**config.mk**
```make
export PLATFORM = ihp-sg13g2
export DESIGN_NAME = l1a_davact_buf
export DESIGN_NICKNAME = d
export VERILOG_FILES = /design/src/rtl/l1a_davact_buf_pkg.sv /design/src/rtl/l1a_davact_buf_fifo.sv /design/src/rtl/l1a_davact_buf.sv
export SDC_FILE = /design/constraint.sdc
export NUM_CORES = 1
export LEC_CHECK = 0
export BUFFER_PORTS_ARGS = -buffer_cell sg13g2_buf_2
export CELL_PAD_IN_SITES_DETAIL_PLACEMENT = 1
export CELL_PAD_IN_SITES_GLOBAL_PLACEMENT = 1
export CORE_ASPECT_RATIO = 1.2
export CORE_MARGIN = 24
export CORE_UTILIZATION = 50
export DETAILED_ROUTE_END_ITERATION = 8
export GPL_TIMING_DRIVEN = 1
export PLACE_DENSITY_LB_ADDON = 0.1
export SLEW_MARGIN = 20
export SYNTH_ARGS = -nofsm -noshare
export SYNTH_HDL_FRONTEND = slang
export SYNTH_HIERARCHICAL = 1
export SYNTH_SLANG_ARGS = --single-unit
```
**constraint.sdc**
```tcl
create_clock -name CLKCMS -period 2 [get_ports CLKCMS]
set_input_delay 0.1 -clock CLKCMS [delete_from_list [all_inputs] [get_ports CLKCMS]]
set_output_delay 0.1 -clock CLKCMS [all_outputs]
set_load 0.02 [all_outputs]
```
**src/rtl/l1a_davact_buf_pkg.sv**
```systemverilog
// ---------------------------------------------------------------------------
// l1a_davact_buf_pkg
// Shared constants and types for the L1A data-available activity buffer.
//   DAV_W       : width of the per-source data-available vector (17 sources)
//   MISS_W      : width of the saturating dropped-L1A counter
//   MISS_MAX    : saturation value of that counter
//   win_state_e : match-window FSM state encoding
// ---------------------------------------------------------------------------
package l1a_davact_buf_pkg;

    localparam int DAV_W  = 17;
    localparam int MISS_W = 8;

    localparam logic [MISS_W-1:0] MISS_MAX = '1;

    typedef enum logic {
        ST_IDLE = 1'b0,
        ST_OPEN = 1'b1
    } win_state_e;

endpackage

```
**src/rtl/l1a_davact_buf_fifo.sv**
```systemverilog
// ---------------------------------------------------------------------------
// davact_fifo
// Circular-buffer FIFO of DAV vectors with first-word fall-through head.
//   clk     : clock
//   clr     : synchronous clear (pointers, count, overflow flag)
//   wr_req  : write request, wr_data is stored when there is room
//   wr_data : DAV vector to store
//   pop_req : advance the read pointer (ignored while empty)
//   head    : oldest stored entry, 0 while empty
//   empty   : no entries held
//   full    : count equals DEPTH
//   ovfl    : sticky, a write was refused because the FIFO was full
// ---------------------------------------------------------------------------
module davact_fifo
    import l1a_davact_buf_pkg::*;
#(
    parameter int DEPTH = 8
) (
    input  logic             clk,
    input  logic             clr,
    input  logic             wr_req,
    input  logic [DAV_W-1:0] wr_data,
    input  logic             pop_req,
    output logic [DAV_W-1:0] head,
    output logic             empty,
    output logic             full,
    output logic             ovfl
);

    localparam int PTR_W = (DEPTH > 1) ? $clog2(DEPTH) : 1;
    localparam int CNT_W = PTR_W + 1;

    logic [PTR_W-1:0] wr_ptr_q, wr_ptr_d;
    logic [PTR_W-1:0] rd_ptr_q, rd_ptr_d;
    logic [CNT_W-1:0] count_q, count_d;
    logic             ovfl_q, ovfl_d;
    logic [DAV_W-1:0] mem_q [DEPTH];

    logic do_pop;
    logic do_write;

    assign empty = (count_q == '0);
    assign full  = (count_q == CNT_W'(DEPTH));
    assign ovfl  = ovfl_q;

    // A pop frees a slot in the same cycle, so a full FIFO still accepts a
    // write when it is popped at the same time.
    assign do_pop   = pop_req && !empty;
    assign do_write = wr_req && (!full || do_pop);

    always_comb begin
        // NOTE: every combinational output gets a default first so no path
        // leaves it unassigned and no latch is inferred.
        wr_ptr_d = wr_ptr_q;
        rd_ptr_d = rd_ptr_q;
        count_d  = count_q;
        ovfl_d   = ovfl_q | (wr_req & full & ~do_pop);

        // DEPTH is a power of two, so pointers wrap by plain overflow.
        if (do_write) wr_ptr_d = wr_ptr_q + PTR_W'(1);
        if (do_pop)   rd_ptr_d = rd_ptr_q + PTR_W'(1);

        unique case ({do_write, do_pop})
            2'b10:   count_d = count_q + CNT_W'(1);
            2'b01:   count_d = count_q - CNT_W'(1);
            default: count_d = count_q;
        endcase
    end

    always_ff @(posedge clk) begin
        // NOTE: sequential state uses non-blocking assignments so every flop
        // samples pre-edge values regardless of statement order.
        if (clr) begin
            wr_ptr_q <= '0;
            rd_ptr_q <= '0;
            count_q  <= '0;
            ovfl_q   <= 1'b0;
        end else begin
            wr_ptr_q <= wr_ptr_d;
            rd_ptr_q <= rd_ptr_d;
            count_q  <= count_d;
            ovfl_q   <= ovfl_d;
        end
    end

    // NOTE: the storage array is deliberately not reset; the head is masked
    // while empty, so stale words are never observable.
    always_ff @(posedge clk) begin
        if (do_write && !clr) mem_q[wr_ptr_q] <= wr_data;
    end

    assign head = empty ? '0 : mem_q[rd_ptr_q];

endmodule

```
**src/rtl/l1a_davact_buf.sv**
```systemverilog
// ---------------------------------------------------------------------------
// l1a_davact_buf
// Collects masked data-available pulses over a match window opened by each
// accepted L1A and queues one DAV vector per accepted L1A.
//   CLKCMS   : 40 MHz CMS clock
//   RST      : synchronous active-high reset
//   L1ARST   : synchronous functional clear (FIFO, window, OVFL, L1AMISS)
//   L1A      : accepted-trigger pulse
//   WINDOW   : match window length minus one, in cycles
//   DAVIN    : per-source data-available pulses
//   DAVMASK  : per-source enable
//   POPBRAM  : pop request from the control stage
//   GEMPTY_B : FIFO holds at least one entry
//   DAVACT   : head-of-FIFO entry (first-word fall-through)
//   FULL     : FIFO full
//   OVFL     : sticky, a write was attempted while full
//   L1AMISS  : saturating count of L1As dropped while a window was open
// ---------------------------------------------------------------------------
module l1a_davact_buf
    import l1a_davact_buf_pkg::*;
#(
    parameter int DEPTH = 8
) (
    input  logic              CLKCMS,
    input  logic              RST,
    input  logic              L1ARST,
    input  logic              L1A,
    input  logic [3:0]        WINDOW,
    input  logic [DAV_W-1:0]  DAVIN,
    input  logic [DAV_W-1:0]  DAVMASK,
    input  logic              POPBRAM,
    output logic              GEMPTY_B,
    output logic [DAV_W-1:0]  DAVACT,
    output logic              FULL,
    output logic              OVFL,
    output logic [MISS_W-1:0] L1AMISS
);

    win_state_e        state_q, state_d;
    logic [3:0]        win_cnt_q, win_cnt_d;
    logic [DAV_W-1:0]  acc_q, acc_d;
    logic [MISS_W-1:0] miss_q, miss_d;

    logic              clr;
    logic [DAV_W-1:0]  dav_m;
    logic              wr_req;
    logic [DAV_W-1:0]  wr_data;
    logic [DAV_W-1:0]  fifo_head;
    logic              fifo_empty;
    logic              fifo_full;
    logic              fifo_ovfl;

    assign clr   = RST | L1ARST;
    assign dav_m = DAVIN & DAVMASK;

    // win_cnt counts the window cycles still to come after the current one,
    // so the write lands on the edge that ends cycle t+WINDOW and includes
    // that cycle's DAVIN. WINDOW=0 therefore writes straight from IDLE.
    always_comb begin
        state_d   = state_q;
        win_cnt_d = win_cnt_q;
        acc_d     = acc_q;
        miss_d    = miss_q;
        wr_req    = 1'b0;
        wr_data   = acc_q | dav_m;

        unique case (state_q)
            ST_IDLE: begin
                if (L1A) begin
                    acc_d   = dav_m;
                    wr_data = dav_m;
                    if (WINDOW == 4'd0) begin
                        wr_req = 1'b1;
                        acc_d  = '0;
                    end else begin
                        state_d   = ST_OPEN;
                        win_cnt_d = WINDOW - 4'd1;
                    end
                end
            end
            ST_OPEN: begin
                acc_d = acc_q | dav_m;
                if (L1A && (miss_q != MISS_MAX)) miss_d = miss_q + MISS_W'(1);
                if (win_cnt_q == 4'd0) begin
                    wr_req  = 1'b1;
                    state_d = ST_IDLE;
                    acc_d   = '0;
                end else begin
                    win_cnt_d = win_cnt_q - 4'd1;
                end
            end
            default: state_d = ST_IDLE;
        endcase
    end

    always_ff @(posedge CLKCMS) begin
        if (clr) begin
            state_q   <= ST_IDLE;
            win_cnt_q <= '0;
            acc_q     <= '0;
            miss_q    <= '0;
        end else begin
            state_q   <= state_d;
            win_cnt_q <= win_cnt_d;
            acc_q     <= acc_d;
            miss_q    <= miss_d;
        end
    end

    davact_fifo #(
        .DEPTH (DEPTH)
    ) u_fifo (
        .clk     (CLKCMS),
        .clr     (clr),
        .wr_req  (wr_req),
        .wr_data (wr_data),
        .pop_req (POPBRAM),
        .head    (fifo_head),
        .empty   (fifo_empty),
        .full    (fifo_full),
        .ovfl    (fifo_ovfl)
    );

    // Outputs read as zero for the whole time a clear is asserted, not only
    // from the edge after it.
    assign GEMPTY_B = ~fifo_empty & ~clr;
    assign DAVACT   = clr ? '0 : fifo_head;
    assign FULL     = fifo_full & ~clr;
    assign OVFL     = fifo_ovfl & ~clr;
    assign L1AMISS  = clr ? '0 : miss_q;

endmodule

```
==> impl_metrics.toml, run 1 <==
[clock_tree]
clockBufferDepth = 3
cts_buffers = 49
tritoncts = "done"
clk_latency_ns = 0.37
cts_num_sinks = 180
path_clk_slew_ns = 0.03
htree_levels = 5
cts_root_buf = "buf_8"
postCtsSetupRepairBufs = 0

[global_routing]
antenna_found_initial = 0
grt_pass1_wl_mm = 49.44
grt_max_degree = 17
grt_pass1_vias = 7243
grt-ovfl-total = 0
grtUsageTotal_pct = 8.114

[sta]
timing.final.ws_setup_ns = 0.1684
grt_setup_unrepaired = "false"
tightest_slew_ns = 0.5041
max_freq_ghz = 0.5460
slew_viol_final = 0
fin_crit_sh_pct = 91.58
drv_fanout = 1
fin_setup_tns_ns = 0
final-setup-viol-count = 0
skew_ns = 0.007705
slew_headroom_pct = 79.89
hold_ws_ns = 0.02856
hold_violations = 0
min_period_ns = 1.832

[placement]
place_inst = 1071
io_buffer_count = 70
dp_hpwl_mm = 22.84
post-place-ws_ns = 0.1640
routabilityCongestion = 0.4879
placed_cell_area_sq_um = 18150

[worst_hold_path]
hp-class = "in -> reg"

[detailed_routing]
ant_nets = 0
wl_per_cell_um = 26.95
drt_pass1_iterations = 4
metal2_length_mm = 17.24
vias = 6535
drtIter0Drc = 253
routed-wl-metal3_mm = 13.99
wl_metal4_um = 305
vias_per_cell = 5.585
drc_errors = 0
drt-total-wl_mm = 31.53

[power]
switching_share_pct = 16.02
pwr-share-seq_pct = 56.0
ir_drop_uv = 3410
clockPowerShare_pct = 39.1
p_sw_mw = 1.456
power_density_nw_per_um2 = 446.5
internal_power_mw = 7.635
p_total_mw = 9.091
leakage_nw = 785.1
p_comb_share_pct = 4.9

[layout]
area_delta_synth_final_pct = 22.64
n_fill_cell = 1989
n_antenna_cell = 0
final_area_sq_um = 20360
nNetsFinal = 1203
seqCellArea_sq_um = 8818
drive_gt1_share_pct = 11.97
final_util_pct = 62.38
multi_input_area_sq_um = 6731
final_cells = 1170

[synth]
synth_seq_cells = 180
ys_seq_area_share_pct = 53.11
syn_area_sq_um = 16600
yosys-top-cells-area = "dfrbpq_1 (53%), mux2_1 (21%), nand2_1 (2.8%), o21ai_1 (2.4%), nor2_1 (2.3%)"
synth_cell_type_count = 35
yosys_warnings = 4
yosys.area.top_type = "dfrbpq_1"
netlist_instances = 828
avgSynthCellArea_sq_um = 20.05
ys_dominant_reg_cell = "dfrbpq_1"
synth_top_area_share_pct = 53.11

[die]
floorplan.initialDensity_pct = 50.86
dieArea_sq_um = 53080
dieWidth_um = 214.4
boundaryPins = 71
taps = 0
die_h_um = 247.6
coreArea_sq_um = 32640
num_rows = 52

[outcome]
failed_checks = "fanout limit"
outcome = "finished with violations"

[job]
cap_viol_max_count = 0

[critical_path]
critPathMaxFanout = 7
cp_data_required_time_ns = 1.90
crit_type = "reg -> out"
cp-end-kind = "output port"
critPathArrivalTime_ns = 1.73
cp-start-kind = "flop"
## worst max-delay path, stage by stage (launching register included)
cell and delay, ns:
dfrbpq_1 0.23, buf_1 0.19, buf_1 0.24, mux2_1 0.16
o21ai_1 0.06, nor4_1 0.24, and2_1 0.15, buf_2 0.10
## final cells by class
class	instances	area share [%]
flip-flops and latches	180	43.30
multi-input cells	542	33.06
repair buffers	174	8.634
clock buffers	49	7.387
tie cells	180	6.415
inverters	33	0.8821
clock inverters	12	0.3208
## cells in the final DEF, fill, tap and decap left out
cell           synthesis  routed
a21o_1                 7       7
a21oi_1               14      14
a221oi_1               5       5
a22oi_1               19      19
and2_1                28      28
and3_1                 1       1
and4_1                 5       5
buf_1                 41      53
buf_16                 4      16
buf_2                 11      83
buf_8                  9      33
dfrbpq_1             180     180
dlygate4sd3_1          0      38
inv_1                 33      45
mux2_1               190     190
nand2_1               65      65
nand2b_1              24      24
nand2b_2               1       1
nand3_1               23      23
nand3b_1               4       4
nand4_1                2       2
nor2_1                52      52
nor2_2                 1       1
nor2b_1                5       5
nor2b_2                1       1
nor3_1                 9       8
nor3_2                 0       1
nor4_1                23      22
nor4_2                 3       4
o21ai_1               44      44
or2_1                  5       5
or3_1                  1       1
or4_1                  4       4
tiehi                  2     180
xnor2_1                4       4
xor2_1                 2       2
## path summary, 6_finish.rpt
kind | endpoint | depth (start not counted) | startpoint | slack, ns
setup / recovery | DAVACT[13] | 7 | flop | 0.17
hold / removal | win_cnt_q[0]$_SDFFE_PP0P_ | 5 | RST | 0.03
setup reg to reg | u_fifo/mem_q[3][15]$_DFFE_PP_ | 8 | state_q$_SDFF_PP0_ | 0.24
hold reg to reg | acc_q[12]$_SDFFE_PP0P_ | 2 | acc_q[12]$_SDFFE_PP0P_ | 0.29
## flip-flops by register name, indices dropped and copies added (netlist names), named ones only
register	flops
u_fifo/mem_q	136
acc_q	17
miss_q	8
u_fifo/count_q	4
win_cnt_q	4
u_fifo/rd_ptr_q	3
u_fifo/wr_ptr_q	3
state_q	1
u_fifo/ovfl	1
## cell families (layout without fill, tap and decap cells)
logic type | count (synthesis) | in the layout | share of synthesized area (%)
AOI/OAI and AO/OA | 89 | 89 | 5.383
xor gates and xnor gates | 6 | 6 | 0.5246
buffers and inverters | 104 | 268 | 6.371
DFF | 180 | 180 | 53.11
muxes | 190 | 190 | 20.76
other | 2 | 180 | 0.08743
and+or+nand+nor | 257 | 257 | 13.76
## cells in the mapped netlist (5+ instances only)
cell and number:
mux2_1 190, dfrbpq_1 180, nand2_1 65, nor2_1 52, o21ai_1 44, buf_1 41
inv_1 33, and2_1 28, nand2b_1 24, nand3_1 23, nor4_1 23, a22oi_1 19
a21oi_1 14, buf_2 11, buf_8 9, nor3_1 9, a21o_1 7, buf_4 6
a221oi_1 5, and4_1 5, nor2b_1 5, or2_1 5
## layer usage
layer | part of all wire, % | vias up | GRT usage (%)
Metal5 | 0 | - | 0
Metal4 | 0.97 | 0 | 0
Metal3 | 44 | 52 | 13.09
Metal2 | 55 | 2977 | 20.03
Metal1 | - | 3506 | -
## power by group through the flow
stage	combinational, mW	clock (mW)	sequential, mW
detailed placement	0.390	0	5.13
CTS	0.438	3.59	5.09
finish	0.447	3.56	5.09
global route	0.502	3.76	5.10
floorplan	0.288	0	5.11
global placement	0.383	0	5.13
## what timing repair did
item	CTS	global route
endpoints found under the hold margin	21	0
endpoints found under the setup margin	0	14
hold buffers	38	0
gates resized for setup	0	4
Note: power is estimated with default switching activity, not from simulation.
==> run 2, diff against run 1 <==
--- a/config.mk
+++ b/config.mk
@@ -10,7 +10,7 @@
 export CELL_PAD_IN_SITES_GLOBAL_PLACEMENT = 1
 export CORE_ASPECT_RATIO = 1.2
 export CORE_MARGIN = 24
-export CORE_UTILIZATION = 50
+export CORE_UTILIZATION = 45
 export DETAILED_ROUTE_END_ITERATION = 8
 export GPL_TIMING_DRIVEN = 1
 export PLACE_DENSITY_LB_ADDON = 0.1
==> constraint.sdc (replaced) <==
create_clock -name CLKCMS -period 1.5 [get_ports CLKCMS]
set_input_delay 0.075 -clock CLKCMS [delete_from_list [all_inputs] [get_ports CLKCMS]]
set_output_delay 0.075 -clock CLKCMS [all_outputs]
set_load 0.02 [all_outputs]
==> run 2 against run 1 <==
Compared with the run above: the flow finishes with violations (fanout limit, setup timing); power grew 35%; worst setup slack lost 0.25 ns; clock skew grew 0.012 ns; critical endpoint is now u_fifo/mem_q[7][14]$_DFFE_PP_.
==> impl_metrics.toml, run 2 (synthesis gave the netlist of run 1 again) <==
[sta]
skew_ns = 0.01981
slew_headroom_pct = 89.48
timing.final.ws_setup_ns = -0.08434
grt_setup_unrepaired = "true"
max_freq_ghz = 0.6312
min_period_ns = 1.584
slew_viol_final = 0
fin_crit_sh_pct = 105.6
final-setup-viol-count = 38
drv_fanout = 1
tightest_slew_ns = 0.2638
hold_violations = 0

[placement]
routabilityCongestion = 0.5050
placed_cell_area_sq_um = 18680
io_buffer_count = 70
post-place-ws_ns = -0.04447
place_inst = 1099
dp_hpwl_mm = 23.99

[die]
num_rows = 55
taps = 0
die_h_um = 258.4
dieArea_sq_um = 57720
boundaryPins = 71
floorplan.initialDensity_pct = 45.58
coreArea_sq_um = 36420
dieWidth_um = 223.4

[clock_tree]
tritoncts = "done"
path_clk_slew_ns = 0.03
htree_levels = 5
cts_buffers = 49
clockBufferDepth = 3
cts_num_sinks = 180
clk_latency_ns = 0.38
cts_root_buf = "buf_8"

[job]
cap_viol_max_count = 0

[detailed_routing]
drtIter0Drc = 220
drt-total-wl_mm = 34.43
vias = 6764
wl_per_cell_um = 27.95
drt_pass1_iterations = 4
vias_per_cell = 5.490
ant_nets = 0
drc_errors = 0

[global_routing]
grtUsageTotal_pct = 7.828
metal2_usage_pct = 19.63
grt_pass1_vias = 7555
grt_pass1_wl_mm = 52.41
grt-ovfl-total = 0
gr-usage-metal4_pct = 0.1380
antenna_found_initial = 0
grt_max_degree = 17
metal3_usage_pct = 12.41
grt.busiest_layer = "Metal2"

[critical_path]
r2r_setup_slack_ns = -0.08
rr_endpoint = "u_fifo/mem_q[7][14]$_DFFE_PP_"
r2r-start = "state_q$_SDFF_PP0_"
reg2regPathDepth = 9
critPathArrivalTime_ns = 1.84
cp-end-kind = "flop"
cp-start-kind = "flop"
cp_data_required_time_ns = 1.76
crit_type = "reg -> reg"
critPathMaxFanout = 5

[layout]
area_delta_synth_final_pct = 33.18
final_cell_mix = "mux2_1 (190), tiehi (180), dfrbpq_1 (175), buf_2 (89), buf_8 (71)"
n_fill_cell = 2198
final_area_sq_um = 22110
top_regs = "u_fifo/mem_q x136, acc_q x17, miss_q x8"
n_antenna_cell = 0
regMostFlops = "u_fifo/mem_q"
final_common_cell = "mux2_1"
largest_reg_flops = 136
nNetsFinal = 1264
final_util_pct = 60.71
final_cells = 1232
drive_gt1_share_pct = 18.83

[outcome]
failed_checks = "fanout limit, setup timing"
outcome = "finished with violations"

[power]
p_comb_share_pct = 5.6
internal_power_mw = 10.24
switching_share_pct = 16.37
clockPowerShare_pct = 39.1
ir_drop_uv = 6441
p_sw_mw = 2.005
power_density_nw_per_um2 = 553.9
leakage_nw = 950.3
pwr-share-seq_pct = 55.3

[worst_hold_path]
min_from = "RST"
hp-class = "in -> reg"
hold_end = "u_fifo/count_q[2]$_SDFFE_PP0P_"
hold_depth = 6
[run 2: changes by cell type in the layout (fill, tap and decap cells not counted), sizes merged]
cell,delta
buf,+62
[run 2: timing repair]
action	4_1_cts	5_1_grt
gates resized for setup	56	63
pin swaps	8	20
endpoints found under the setup margin	37	112
endpoints found under the hold margin	20	0
setup buffers	5	29
hold buffers	38	0
gates cloned	0	0
[run 2: through the flow]
| stage | power (mW) | hold WS [ns] | TNS [ns] |
|---|---|---|---|
| finish | 12.25 | 0.06950 | -1.746 |
| global route | 12.63 | 0.03669 | -3.731 |
| CTS | 12.26 | 0.05555 | -0.008078 |
| detailed placement | 7.401 | 0.2656 | -0.5099 |
| global placement | 7.390 | 0.2581 | 0 |
| floorplan | 7.206 | 0.1873 | -0.01148 |
[run 2: worst max path at each step]
stage / start / to / slack (ns)
floorplan: state_q$_SDFF_PP0_ / u_fifo/mem_q[7][10]$_DFFE_PP_ / -0.001
global placement: state_q$_SDFF_PP0_ / u_fifo/mem_q[7][9]$_DFFE_PP_ / 0.002
finish: state_q$_SDFF_PP0_ / u_fifo/mem_q[7][14]$_DFFE_PP_ / -0.08
CTS: flop / DAVACT[7] / -0.005
detailed placement: state_q$_SDFF_PP0_ / u_fifo/mem_q[7][16]$_DFFE_PP_ / -0.04
global route: state_q$_SDFF_PP0_ / u_fifo/mem_q[3][2]$_DFFE_PP_ / -0.13
[run 2: critical path, stage by stage (launching register included)]
cell	delay [ns]
dfrbpq_2	0.19
nand2b_2	0.12
nor4_2	0.16
a21o_1	0.15
nor2b_2	0.16
nand3_1	0.15
nor3_2	0.17
buf_8	0.13
buf_1	0.08
mux2_1	0.15
[run 2: final cells by class]
class	instances	area [sq um]	area share, %
sequential	180	8827	39.92
clock inverter	12	65.32	0.2954
timing repair buffer	235	3264	14.76
clock buffer	50	1511	6.835
multi-input combinational	542	6956	31.46
inverter	33	181.4	0.8205
tie	180	1306	5.908
[run 2: power by group through the flow]
stage	sequential [mW]	combinational (mW)	clock, mW
final	6.78	0.681	4.79
after floorplan	6.82	0.388	0
after detailed placement	6.84	0.564	0
after global routing	6.79	0.762	5.09
after CTS	6.78	0.641	4.83
after global placement	6.83	0.555	0
[run 2: routing by layer]
metal / share of wire [%] / wire length, um
Metal2: 56 / 19110
Metal3: 42 / 14620
Metal4: 2.0 / 685
Metal5: 0.038 / 13
==> run 3, diff against run 2 <==
--- a/config.mk
+++ b/config.mk
@@ -10,7 +10,7 @@
 export CELL_PAD_IN_SITES_GLOBAL_PLACEMENT = 1
 export CORE_ASPECT_RATIO = 1.2
 export CORE_MARGIN = 24
-export CORE_UTILIZATION = 45
+export CORE_UTILIZATION = 40
 export DETAILED_ROUTE_END_ITERATION = 8
 export GPL_TIMING_DRIVEN = 1
 export PLACE_DENSITY_LB_ADDON = 0.1
==> constraint.sdc (replaced) <==
create_clock -name CLKCMS -period 1.5 [get_ports CLKCMS]
set_input_delay 0.075 -clock CLKCMS [delete_from_list [all_inputs] [get_ports CLKCMS]]
set_output_delay 0.075 -clock CLKCMS [all_outputs]
set_load 0.01 [all_outputs]
==> run 3 against run 2 <==
Compared with the run above: the run ends with fanout limit unresolved; first-iteration DRC count decreased by 5.0%; clock power barely moved; worst hold slack worse by 0.042 ns; final cell count is 1.7% lower; power decreased by 0.36%; flip-flop and latch count unchanged; worst setup slack better by 0.12 ns.
==> impl_metrics.toml, run 3 (synthesis gave the netlist of run 1 again) <==
[outcome]
outcome = "finished with violations"
failed_checks = "fanout limit"

[sta]
fin_crit_sh_pct = 97.57
drv_fanout = 1
skew_ns = 0.01474
fin_setup_tns_ns = 0
tightest_slew_ns = 0.2643
max_freq_ghz = 0.6833
min_period_ns = 1.464
slew_headroom_pct = 89.46
hold_violations = 0
timing.final.ws_setup_ns = 0.03643
grt_setup_unrepaired = "true"
final-setup-viol-count = 0
hold_ws_ns = 0.02761
slew_viol_final = 0

[detailed_routing]
ant_nets = 0
vias = 6484
drt_pass1_iterations = 4
vias_per_cell = 5.354
wl_per_cell_um = 27.36
drt-total-wl_mm = 33.14
drtIter0Drc = 209
drc_errors = 0

[layout]
top_regs = "u_fifo/mem_q x136, acc_q x17, miss_q x8"
final_common_cell = "mux2_1"
final_area_sq_um = 21420
regMostFlops = "u_fifo/mem_q"
final_cell_mix = "mux2_1 (190), tiehi (180), dfrbpq_1 (173), buf_2 (97), nand2_1 (64)"
n_antenna_cell = 0
drive_gt1_share_pct = 18.41
nNetsFinal = 1244
largest_reg_flops = 136
area_delta_synth_final_pct = 29.02

[placement]
io_buffer_count = 70
dp_hpwl_mm = 24.33
post-place-ws_ns = -0.06833
routabilityCongestion = 0.4964
placed_cell_area_sq_um = 18600

[critical_path]
critPathMaxFanout = 8
cp-start-kind = "flop"
critPathArrivalTime_ns = 1.39
crit_type = "reg -> out"
cp_data_required_time_ns = 1.42
cp-end-kind = "output port"

[die]
dieArea_sq_um = 63450
coreArea_sq_um = 40730
num_rows = 58
floorplan.initialDensity_pct = 40.77
die_h_um = 271.2
boundaryPins = 71
taps = 0
dieWidth_um = 234.0

[clock_tree]
clockBufferDepth = 3
htree_levels = 5
path_clk_slew_ns = 0.03
cts_buffers = 49
cts_root_buf = "buf_8"
cts_num_sinks = 180
tritoncts = "done"
clk_latency_ns = 0.38

[power]
leakage_nw = 1249
ir_drop_uv = 23760
p_total_mw = 12.20
power_density_nw_per_um2 = 569.6

[global_routing]
grt_pass1_wl_mm = 51.04
grtUsageTotal_pct = 7.056
antenna_found_initial = 0
grt-ovfl-total = 0
grt_pass1_vias = 7288
grt_max_degree = 17

[worst_hold_path]
hp-class = "in -> reg"

[job]
cap_viol_max_count = 0
## run 3: cell type report
type                    count  area (sq um)
clock buffers              49          1504
multi-input cells         542          6935
clock inverters            12         65.32
repair buffers            215          2602
inverters                  33         179.6
tie cells                 180          1306
flip-flops and latches    180          8831
fillers                  2579         19300
## run 3: timing repair
action | 4_1_cts | 5_1_grt
gates resized for setup | 53 | 29
endpoints found under the setup margin | 50 | 102
hold buffers | 37 | 0
setup buffers | 9 | 9
endpoints found under the hold margin | 21 | 0
pin swaps | 9 | 7
## run 3: path summary, 6_finish.rpt
path                                                     end  cells after the start              startpoint  slack (ns)
worst min-delay path               win_cnt_q[0]$_SDFFE_PP0P_                      4               WINDOW[0]        0.03
worst max-delay path                              DAVACT[15]                      8                    flop        0.04
worst max register to register  u_fifo/mem_q[7][4]$_DFFE_PP_                      9      state_q$_SDFF_PP0_        0.06
worst min register to register        acc_q[11]$_SDFFE_PP0P_                      2  acc_q[11]$_SDFFE_PP0P_        0.28
## run 3: critical path, stage by stage, from the launching register on
cell	delay, ns
dfrbpq_2	0.20
buf_8	0.11
buf_8	0.09
buf_4	0.09
mux2_1	0.13
nor2_1	0.04
nor4_2	0.15
and2_1	0.11
buf_2	0.08
## run 3: through the flow
step,utilization (%),std cells
floorplan,-,1006
global placement,45.67,1096
detailed placement,45.67,1096
CTS,52.03,1203
global route,52.60,1211
finish,52.60,1211
## run 3: where the power goes
part	internal, mW	switching (mW)	total, mW
logic	0.299	0.341	0.641
registers	6.72	0.0561	6.78
clock network	3.19	1.59	4.78
total	10.2	1.99	12.2
## run 3: routing by layer
layer / track usage, % / routed length [um] / up-vias
Metal4: 0.02067 / 105 / 0
Metal1: - / - / 3576
Metal5: 0 / 0 / -
Metal2: 17.45 / 18490 / 2876
Metal3: 11.38 / 14540 / 32
